===== src/rtl/nn_div_sequencer.sv =====
`default_nettype none
// ============================================================================
// Module      : nn_div_sequencer
// Description : Front-end sequencer for the 16-iteration non-restoring
//               divisor. Accepts signed numerator/denominator pairs, runs the
//               divisor START/Finish handshake, applies sign correction to the
//               magnitude quotient and presents the signed result downstream.
//               Optional feature macro: DIV_ZERO_BYPASS_EN (zero-denominator
//               bypass straight to the output with an error flag).
// Revision    : 1.0 - initial release
// ============================================================================
module nn_div_sequencer #(
  parameter int DATA_W  = 32,
  parameter int TIMEOUT = 64
) (
  input  logic              CLOCK,
  input  logic              reset,
  input  logic              in_valid,
  output logic              in_ready,
  input  logic [DATA_W-1:0] in_num,
  input  logic [DATA_W-1:0] in_den,
  output logic              out_valid,
  input  logic              out_ready,
  output logic [DATA_W-1:0] out_quot,
  output logic              out_err,
  output logic              busy,
  output logic [DATA_W-1:0] div_top,
  output logic [DATA_W-1:0] div_divisor,
  output logic              div_start,
  output logic              div_reset,
  input  logic              div_finish,
  input  logic [DATA_W-1:0] div_quotient
);

  localparam int TIMER_W = $clog2(TIMEOUT + 1);

  typedef enum logic [2:0] {
    S_IDLE   = 3'd0,
    S_LAUNCH = 3'd1,
    S_WAIT   = 3'd2,
    S_ACK    = 3'd3,
    S_ABORT  = 3'd4,
    S_DRAIN  = 3'd5,
    S_OUT    = 3'd6
  } state_t;

  state_t              state, state_n;
  logic [TIMER_W-1:0]  timer, timer_n;
  logic                sign, sign_n;
  logic [DATA_W-1:0]   q, q_n;
  logic                err, err_n;
  logic [DATA_W-1:0]   top_r, top_n;
  logic [DATA_W-1:0]   dvs_r, dvs_n;
  logic [DATA_W-1:0]   quot_r, quot_n;
  logic                oerr_r, oerr_n;

  // State and datapath registers; reset abandons any operation in flight.
  always_ff @(posedge CLOCK) begin
    if (reset) begin
      state  <= S_IDLE;
      timer  <= '0;
      sign   <= 1'b0;
      q      <= '0;
      err    <= 1'b0;
      top_r  <= '0;
      dvs_r  <= '0;
      quot_r <= '0;
      oerr_r <= 1'b0;
    end else begin
      state  <= state_n;
      timer  <= timer_n;
      sign   <= sign_n;
      q      <= q_n;
      err    <= err_n;
      top_r  <= top_n;
      dvs_r  <= dvs_n;
      quot_r <= quot_n;
      oerr_r <= oerr_n;
    end
  end

  // Next-state and next-datapath logic for the handshake sequence.
  always_comb begin
    state_n = state;
    timer_n = timer;
    sign_n  = sign;
    q_n     = q;
    err_n   = err;
    top_n   = top_r;
    dvs_n   = dvs_r;
    quot_n  = quot_r;
    oerr_n  = oerr_r;
    case (state)
      S_IDLE: begin
        if (in_valid) begin
          top_n  = in_num;
          dvs_n  = in_den;
          // Divisor treats bit 15 of the denominator as its sign bit.
          sign_n = in_num[DATA_W-1] ^ in_den[15];
          err_n  = 1'b0;
          q_n    = '0;
`ifdef DIV_ZERO_BYPASS_EN
          if (in_den[15:0] == 16'd0) begin
            // Saturate towards the numerator's sign without touching the divisor.
            quot_n  = in_num[DATA_W-1] ? {1'b1, {(DATA_W-2){1'b0}}, 1'b1}
                                       : {1'b0, {(DATA_W-1){1'b1}}};
            oerr_n  = 1'b1;
            state_n = S_OUT;
          end else begin
            state_n = S_LAUNCH;
          end
`else
          state_n = S_LAUNCH;
`endif
        end
      end
      S_LAUNCH: begin
        timer_n = '0;
        state_n = S_WAIT;
      end
      S_WAIT: begin
        // Finish wins over a simultaneous timeout.
        if (div_finish) begin
          q_n     = div_quotient;
          state_n = S_ACK;
        end else if (timer == TIMER_W'(TIMEOUT - 1)) begin
          err_n   = 1'b1;
          q_n     = '0;
          state_n = S_ABORT;
        end else begin
          timer_n = timer + 1'b1;
        end
      end
      S_ACK:   state_n = S_DRAIN;
      S_ABORT: state_n = S_DRAIN;
      S_DRAIN: begin
        // Wait for Finish to drop so the next launch cannot see a stale one.
        if (!div_finish) begin
          quot_n  = sign ? (~q + 1'b1) : q;
          oerr_n  = err;
          state_n = S_OUT;
        end
      end
      S_OUT: begin
        if (out_ready) state_n = S_IDLE;
      end
      default: state_n = S_IDLE;
    endcase
  end

  assign in_ready    = (state == S_IDLE);
  assign busy        = (state != S_IDLE);
  assign out_valid   = (state == S_OUT);
  assign out_quot    = quot_r;
  assign out_err     = oerr_r;
  assign div_top     = top_r;
  assign div_divisor = dvs_r;
  assign div_start   = (state == S_LAUNCH) || (state == S_ACK);
  assign div_reset   = (state == S_ABORT);

endmodule
`default_nettype wire


===== config.mk =====
export PLATFORM = ihp-sg13g2
export DESIGN_NAME = nn_div_sequencer
export DESIGN_NICKNAME = d
export VERILOG_FILES = /design/src/rtl/nn_div_sequencer.sv
export SDC_FILE = /design/constraint.sdc
export NUM_CORES = 1
export LEC_CHECK = 0
export BUFFER_PORTS_ARGS = -buffer_cell sg13g2_buf_1
export CELL_PAD_IN_SITES_DETAIL_PLACEMENT = 0
export CELL_PAD_IN_SITES_GLOBAL_PLACEMENT = 2
export CORE_UTILIZATION = 37
export CTS_BUF_LIST = sg13g2_buf_16
export CTS_CLUSTER_SIZE = 8
export DETAILED_ROUTE_END_ITERATION = 12
export HOLD_SLACK_MARGIN = 0.08
export PLACE_DENSITY_LB_ADDON = 0.1
export SLEW_MARGIN = 10
export SYNTH_ARGS = -nofsm -noshare
export SYNTH_HDL_FRONTEND = slang
export SYNTH_SLANG_ARGS = --single-unit

===== constraint.sdc =====
create_clock -name CLOCK -period 3.2 [get_ports CLOCK]
set_input_delay 0.64 -clock CLOCK [delete_from_list [all_inputs] [get_ports CLOCK]]
set_output_delay 0.64 -clock CLOCK [all_outputs]
set_load 0.05 [all_outputs]

======== Word level (Yosys, flattened, before mapping) ========
Index checks and enable logic that the tools add are counted.
word-level totals
  register bits ........................... 141
  word-level logic and storage cells ...... 58
  bits of input ports ..................... 101
cells by class
  add/subtract/negate cells ............... 2
  bitwise gates (word level) .............. 3
  muxes and demuxes ....................... 18
  reductions and logical operators ........ 12
  equality and inequality tests ........... 14
operators by type and width
  operator                                               count
  two-way mux 32 bit                                     4
  one-hot mux 32 bit (2 select lines)                    1
  adder 32 x 1 -> 32 bit, second input constant          1
  inverter 32 bit                                        1
  one-hot mux 3 bit (6 select lines)                     1
  two-way mux 3 bit                                      5
  two-way mux 7 bit                                      2
  one-hot mux 7 bit (2 select lines)                     1
  inequality test 2 bit, second input constant           5
  equality test 3 bit, second input constant             3
  AND reduction 4 bit                                    2
  adder 7 x 1 -> 7 bit, second input constant            1
  equality test 7 x 6 -> 1 bit, second input constant    1
  equality test 3 x 2 -> 1 bit, second input constant    2
  AND reduction 3 bit                                    2
  AND reduction 2 bit                                    2
  nonzero test 2 bit                                     2
  equality test 3 x 1 -> 1 bit, second input constant    1
  logical NOT 3 bit                                      1
  two-way mux 1 bit                                      3
  inequality test 3 bit, second input constant           1
  nonzero test 3 bit                                     1
  inequality test 2 x 1 -> 1 bit, second input constant  1
  one-hot mux 1 bit (2 select lines)                     1
  other kinds (4)                                        4

======== Depth between registers and ports, before layout ========
Gate-level depths: netlist of run 1.
  word-level depth ........................ 4
  mapped depth ............................ 9

======== Worst setup path before layout of run 1 ========
Ideal clock, no wire load.
  path type ............................... register -> output
  start point ............................. register state[2]
  end point ............................... output busy
  arrival time ............................ 948 ps
  buffers on the path ..................... 1
  stages on the path, launching flop included .. 4
  setup slack ............................. 1612 ps
  path through ............................ dfrbpq_1 -> buf_2 -> nor3_2 -> inv_1
on the way
  word-level cells in the longest chain between the ends .. 1
RTL lines
  item                    RTL line  text
  from (decl)             47        state_t state, state_n;
  from (signal assigned)  70        state <= state_n;
  nonzero test 3 bit      152       assign busy = (state != S_IDLE);
  to (decl)               26        output logic busy,
No other way between the ends.

======== Final worst setup path of run 1 ========
  start point ............................. input div_finish
  end point ............................... register quot_r[7], in the netlist out_quot[7]
on the way
  word-level cells in the longest chain between the ends .. 2
RTL lines
  item                           RTL line  text
  from (decl)                    31        input logic div_finish,
  inverter 1 bit (no line)       --
  AND reduction 2 bit (no line)  --
  to (signal assigned)           77        quot_r <= quot_n;
  to (decl)                      54        logic [DATA_W-1:0] quot_r, quot_n;
No other way between the ends.
A chain may end at the register's enable or synchronous reset.

==> flow_summary_export.csv, run 1 <==
group,metric,value,unit
routing,post_drt_via_cell_ratio,5.27,
routing,dr.first_iter.drc_count,219,
sta,whs,291,ps
floorplan,die_w,220,um
sta,setup_tns,0,ps
cells_and_area,final_area,0.0174,mm2
clocking,clock_sinks,141,
sta,fin_crit_sh,55.6,%
clocking,cts-root-buf,"buf_16",
routing,drc_errors,0,
sta,drv_fanout,1,
setup_path,critical_path.max_fanout,8,
power_and_ir_drop,switchingPower,1.81,mW
placed_design,dp_hpwl,24000,um
yosys,yosysWarnings,1,
global_route,grt_first_pass_wirelength,45800,um
clocking,cts_buffer_depth,3,
clocking,postCtsHoldBufs,0,
power_and_ir_drop,vdd_ir_drop_max,4.07,mV
clocking,cts-resized-gates,0,
sta,maxSlewHeadroom,83.1,%
job,drv_cap,0,
clocking,clk_latency,280,ps
cells_and_area,fin_util,51.9,%
sta,period_minus_slack,1780,ps
clocking,cts_buffers,49,
setup_path,r2r_end,"q[20]",
placed_design,gp_congestion,0.544,
hold_path,hold_class,"flop to flop",
yosys,syn_inst,775,
setup_path,cpMostUsedCell,"buf_1",
floorplan,die-area,0.0484,mm2
global_route,grt_pass1_vias,6635,
power_and_ir_drop,powerDensity,411,mW/mm2
global_route,grtUsageTotal,8.26,%
routing,wl_per_cell,25.4,um
sta,rsz0062_at_grt,"false",
clocking,path_clk_slew,20,ps
power_and_ir_drop,comb_power_share,18.9,%
setup_path,r2r-start,"timer[0]",
global_route,antenna_found_initial,0,
floorplan,initial_utilization,37.9,%
cells_and_area,fin_nets,1272,
yosys,synth_top_area_share,54.6,%
setup_path,ff2ff_setup_slack,1560,ps
routing,num_vias,6231,
floorplan,num_io_pins,203,
routing,wl,30000,um
sta,tightest_slew,424,ps
power_and_ir_drop,pwr-share-seq,39.1,%
setup_path,critPathLaunch,"div_finish",
cells_and_area,drive_above_1_share,5.08,%
power_and_ir_drop,finalPower,7.13,mW
setup_path,timing.critical_path.to,"out_quot[7]",
setup_path,crit_type,"primary input to flop",
clocking,cts.htree.levels,5,
setup_path,slowest_delay,210,ps
power_and_ir_drop,leakage,1090,nW
routing,first_pass_iters,4,
sta,setup_viol,0,
global_route,grt_max_degree,17,
sta,hold_viol_final,0,
placed_design,port_buffers,202,
global_route,overflow,0,
yosys,seq_area_frac_synth,54.6,%
placed_design,place_area,0.0151,mm2
cells_and_area,antenna_cells,0,
cells_and_area,final.fill_count,1990,
setup_path,worstSetupEndpointType,"flop",
outcome,status,"finished, violations left",
yosys,netlist.top_cell.by_area,"dfrbpq_1",
power_and_ir_drop,internal_power,5.32,mW
sta,finClkSkew,3.66,ps
power_and_ir_drop,pwr-share-clk,42.0,%
sta,clock.fmax,0.562,GHz
floorplan,tapCellCount,0,
yosys,syn_avg_cell_area,16.3,um2
routing,ant_nets,0,
setup_path,cp.required,3350,ps
floorplan,core,0.0334,mm2
clocking,postCtsSetupRepairBufs,0,
yosys,syn_area,0.0127,mm2
floorplan,die_y,220,um
cells_and_area,area_growth,37.1,%
sta,timing.final.max_slew_violations,0,
yosys,synth.distinct_cells,36,
power_and_ir_drop,sw_frac_of_total,25.4,%
setup_path,crit_arrival,1930,ps
floorplan,rows,48,
setup_path,start_kind,"primary input",
outcome,violations,"max-fanout violations",
setup_path,worstRegToRegCells,7,
yosys,ys_ff_latch,141,
clocking,cts_tree,"done",
hold_path,min_from,"div_top[20]",
setup_path,critical-path-slowest-cell,"and2_1",
yosys,synth_area_leaders,"dfrbpq_1 (55%), nand2_1 (9.1%), a21oi_1 (7.1%)",
setup_path,path_cells,"buf_1 > nor2b_1 > and2_1 > buf_2 > buf_1 > buf_1 > buf_1 > nor2_1 > nor3_1",
[final cells by class]
type                       count  area, um2  share of cell area [%]
sequential                   141       6910                    39.8
multi-input combinational    547       5040                    29.0
tie                          141       1020                    5.90
clock inverter                13       70.8                   0.408
timing repair buffer         276       2000                    11.6
inverter                      15       81.6                   0.471
clock buffer                  49       2220                    12.8
[logic make-up (layout without fill, tap and decap cells)]
logic type | Yosys count | count (layout) | share of synthesized area [%]
compound gates | 183 | 183 | 13.9
xor+xnor | 17 | 17 | 1.95
buf+inv | 86 | 353 | 5.56
flops | 141 | 141 | 54.6
mux | 10 | 10 | 1.45
other cells | 1 | 141 | 0.0573
simple gates | 337 | 337 | 22.5
[power by group through the flow]
stage | logic, mW | clock network, mW | registers (mW)
after detailed placement | 1.36 | 0 | 2.80
final | 1.35 | 3.00 | 2.78
after CTS | 1.36 | 3.02 | 2.79
after global placement | 1.37 | 0 | 2.80
after floorplan | 0.775 | 0 | 3.02
after global routing | 1.48 | 3.11 | 2.81
[cell usage after synthesis]
cell / n
inv_1: 15
nor4_1: 7
or2_1: 4
mux2_2: 1
and4_1: 3
nor2b_1: 6
o21ai_1: 40
nand3b_1: 2
or3_1: 4
and2_1: 11
xor2_1: 12
buf_2: 21
buf_8: 1
a221oi_1: 2
tiehi: 1
buf_4: 2
a21o_1: 6
buf_1: 46
nand3_1: 14
a21oi_2: 1
nand4_1: 12
nor4_2: 5
mux2_1: 9
buf_16: 1
or4_1: 4
a22oi_1: 35
nand2_1: 158
nand2b_1: 6
and3_1: 7
nor3_1: 24
nor3_2: 2
nor2_1: 67
a21oi_1: 99
dfrbpq_1: 141
nor2_2: 1
xnor2_1: 5
[critical path, delay by kind of cell]
family / cells / cell delay (ps)
AND/OR/NAND/NOR: 4 / 490
buffers and inverters: 5 / 800
[state kept, by name (all words and copies together), names as in the netlist]
| name | flops |
|---|---|
| sign | 1 |
| div_top | 32 |
| div_divisor | 32 |
| err | 1 |
| q | 32 |
| out_err | 1 |
| state | 3 |
| timer | 7 |
| out_quot | 32 |
[stage by stage]
step / cells / setup slack [ps]
floorplan: 915 / 1610
detailed placement: 1120 / 1130
finish: 1182 / 1420
CTS: 1182 / 1430
global placement: 1120 / 1160
global route: 1182 / 1260
[routing by layer]
layer,track usage [%],wire length (um),vias to the layer above,part of all wire [%]
Metal2,19.3,15600,2778,52
Metal3,14.1,14100,44,47
Metal1,-,-,3409,-
Metal5,0,0,-,0
Metal4,0.109,312,0,1.0
[cells in the final DEF (no fill, tap or decap), types with 2 or more instances in the layout]
master	count
buf_1	275
nand2_1	158
dfrbpq_1	141
tiehi	141
a21oi_1	99
nor2_1	67
buf_16	49
o21ai_1	40
a22oi_1	35
inv_1	28
nor3_1	24
nand3_1	14
nand4_1	12
xor2_1	12
and2_1	11
mux2_1	9
nor4_1	7
and3_1	7
nor2b_1	6
nand2b_1	6
a21o_1	6
nor4_2	5
xnor2_1	5
or2_1	4
or4_1	4
or3_1	4
and4_1	3
nor3_2	2
a221oi_1	2
nand3b_1	2
[how the worst min path moves through the flow]
stage | end | depth (start not counted)
2_1_floorplan | err | 2
3_3_place_gp | div_divisor[5] | 2
3_5_place_dp | err | 2
4_1_cts | err | 2
5_1_grt | div_divisor[13] | 2
6_report | div_top[20] | 2
No activity file was read; power rests on OpenSTA's default activity.
==> inputs of run 2 (changes only) <==
--- a/config.mk
+++ b/config.mk
@@ -8,7 +8,7 @@
 export BUFFER_PORTS_ARGS = -buffer_cell sg13g2_buf_1
 export CELL_PAD_IN_SITES_DETAIL_PLACEMENT = 0
 export CELL_PAD_IN_SITES_GLOBAL_PLACEMENT = 2
-export CORE_UTILIZATION = 37
+export CORE_UTILIZATION = 34
 export CTS_BUF_LIST = sg13g2_buf_16
 export CTS_CLUSTER_SIZE = 8
 export DETAILED_ROUTE_END_ITERATION = 12
==> constraint.sdc (replaced) <==
create_clock -name CLOCK -period 1.86 [get_ports CLOCK]
set_input_delay 0.372 -clock CLOCK [delete_from_list [all_inputs] [get_ports CLOCK]]
set_output_delay 0.372 -clock CLOCK [all_outputs]
set_load 0.05 [all_outputs]
==> run 2 against run 1 <==
Effect of this change: the flow still finishes with violations (max-fanout violations); power grew 75%; core utilization decreased by 3.5 points; flip-flop and latch count is the same; count of clock-buffer cells in the layout is the same; sequential power grew 72%; via count is 0.24% higher; worst setup slack got worse by 1100 ps; sequential share of layout area decreased by 0.56 points; combinational power grew 84%; largest power group unchanged.
==> flow_summary_export.csv, run 2 (synthesized netlist as in run 1, its figures left out) <==
group,metric,value,unit
outcome,status,"finished, violations left",
outcome,violations,"max-fanout violations",
hold_path,min_path_cells,3,
cells_and_area,final.fill_count,2219,
clocking,cts-root-buf,"buf_16",
cells_and_area,layout_commonest_cell,"buf_1",
cells_and_area,regArea,0.00691,mm2
setup_path,path_buf_inv,2,
cells_and_area,area_growth,39.0,%
floorplan,initial_utilization,34.8,%
clocking,path_clk_slew,20,ps
setup_path,critical-path-slowest-cell,"dfrbpq_1",
clocking,cts_buffers,49,
floorplan,num_io_pins,203,
sta,finalWorstSetupSlack,326,ps
routing,num_vias,6246,
placed_design,place_ws,328,ps
setup_path,worstSetupEndpointType,"output pin",
sta,rsz0062_at_grt,"false",
routing,dr.first_iter.drc_count,174,
sta,clock.fmax,0.652,GHz
routing,first_pass_iters,4,
power_and_ir_drop,leakage,1260,nW
power_and_ir_drop,vdd_ir_drop_max,11.3,mV
sta,setup_tns,0,ps
cells_and_area,fin_nets,1286,
setup_path,worstRegToRegCells,7,
cells_and_area,final_cell_mix,"buf_1 (271), nand2_1 (158), dfrbpq_1 (141), tiehi (141), a21oi_1 (99)",
global_route,grt_pass1_vias,6780,
routing,route.top_layer_used,"Metal4",
hold_path,hold_class,"primary input to flop",
setup_path,crit_type,"flop to output pin",
floorplan,rows,50,
sta,tightest_slew,424,ps
floorplan,core,0.0364,mm2
cells_and_area,antenna_cells,0,
setup_path,path_cells,"buf_1 > nor2b_1 > nor2b_1 > buf_1",
placed_design,dp_hpwl,24900,um
routing,wl_metal4,118,um
routing,post_drt_via_cell_ratio,5.22,
sta,timing.final.max_slew_violations,0,
setup_path,critical_path.max_fanout,7,
clocking,cts-resized-gates,0,
global_route,antenna_found_initial,0,
global_route,grtUsageTotal,7.97,%
setup_path,crit_arrival,1160,ps
floorplan,die-area,0.0520,mm2
setup_path,cp_top_family,"buffers and inverters",
clocking,postCtsSetupRepairBufs,0,
clocking,cts_tree,"done",
floorplan,die_y,228,um
job,drv_cap,0,
routing,drc_errors,0,
sta,hold_viol_final,0,
sta,maxSlewHeadroom,83.1,%
sta,finClkSkew,11.3,ps
setup_path,crit_cells,4,
clocking,clock_sinks,141,
clocking,cts_buffer_depth,3,
clocking,clk_latency,290,ps
cells_and_area,multi_input_area,0.00504,mm2
sta,drv_fanout,1,
routing,wl,30900,um
sta,period_minus_slack,1530,ps
clocking,cts.htree.levels,5,
setup_path,cp.required,1490,ps
floorplan,die_w,228,um
global_route,grt_max_degree,17,
clocking,postCtsHoldBufs,0,
placed_design,gp_congestion,0.538,
sta,fin_crit_sh,82.5,%
routing,wl_metal3,14400,um
cells_and_area,fin_util,48.4,%
routing,wl_metal2,16300,um
routing,ant_nets,0,
power_and_ir_drop,powerDensity,707,mW/mm2
global_route,overflow,0,
setup_path,slowest_delay,220,ps
placed_design,port_buffers,202,
setup_path,start_kind,"flop",
routing,wl_per_cell,25.8,um
sta,setup_viol,0,
cells_and_area,drive_above_1_share,6.52,%
global_route,grt_first_pass_wirelength,47400,um
floorplan,tapCellCount,0,
==> run 2: cell count changes in the layout (fill, tap and decap cells not counted), sizes merged <==
cell / previous run / this run
buf: 325 / 339
==> run 2: power by group <==
| group | switching [mW] | internal [mW] |
|---|---|---|
| sequential | 0.176 | 4.62 |
| combinational | 1.64 | 0.845 |
| clock | 1.34 | 3.83 |
==> run 2: worst min-delay path: stages <==
cell and delay (ps):
buf_1 50, nand2_1 30, a21oi_1 50
==> run 2: worst paths after layout <==
| kind | from | endpoint | slack, ps |
|---|---|---|---|
| worst min register to register | div_divisor[0] | div_divisor[0] | 290 |
| worst max register to register | timer[0] | q[16] | 390 |
| worst max-delay path | state[1] | div_reset | 330 |
| worst min-delay path | in_den[12] | div_divisor[12] | 250 |
==> run 2: per-layer routing <==
metal	track usage, %	vias to the layer above
Metal5	0	-
Metal4	0	0
Metal3	13.5	26
Metal2	18.8	2774
Metal1	-	3446
==> run 2: layout make-up <==
class / count / share of cell area [%]
clock buffers: 49 / 12.6
clock inverters: 13 / 0.402
inverters: 15 / 0.464
multi-input cells: 547 / 28.6
flip-flops and latches: 141 / 39.3
tie cells: 141 / 5.82
repair buffers: 290 / 12.8
==> run 2: per-stage QoR <==
step | cell area [um2] | power, mW | hold WS (ps) | cells
3_3_place_gp | 15300 | 7.34 | 285 | 1134
3_5_place_dp | 15300 | 7.34 | 289 | 1134
6_report | 17600 | 12.4 | 247 | 1196
2_1_floorplan | 13700 | 6.53 | 264 | 915
5_1_grt | 17600 | 12.9 | 205 | 1196
4_1_cts | 17600 | 12.5 | 226 | 1196
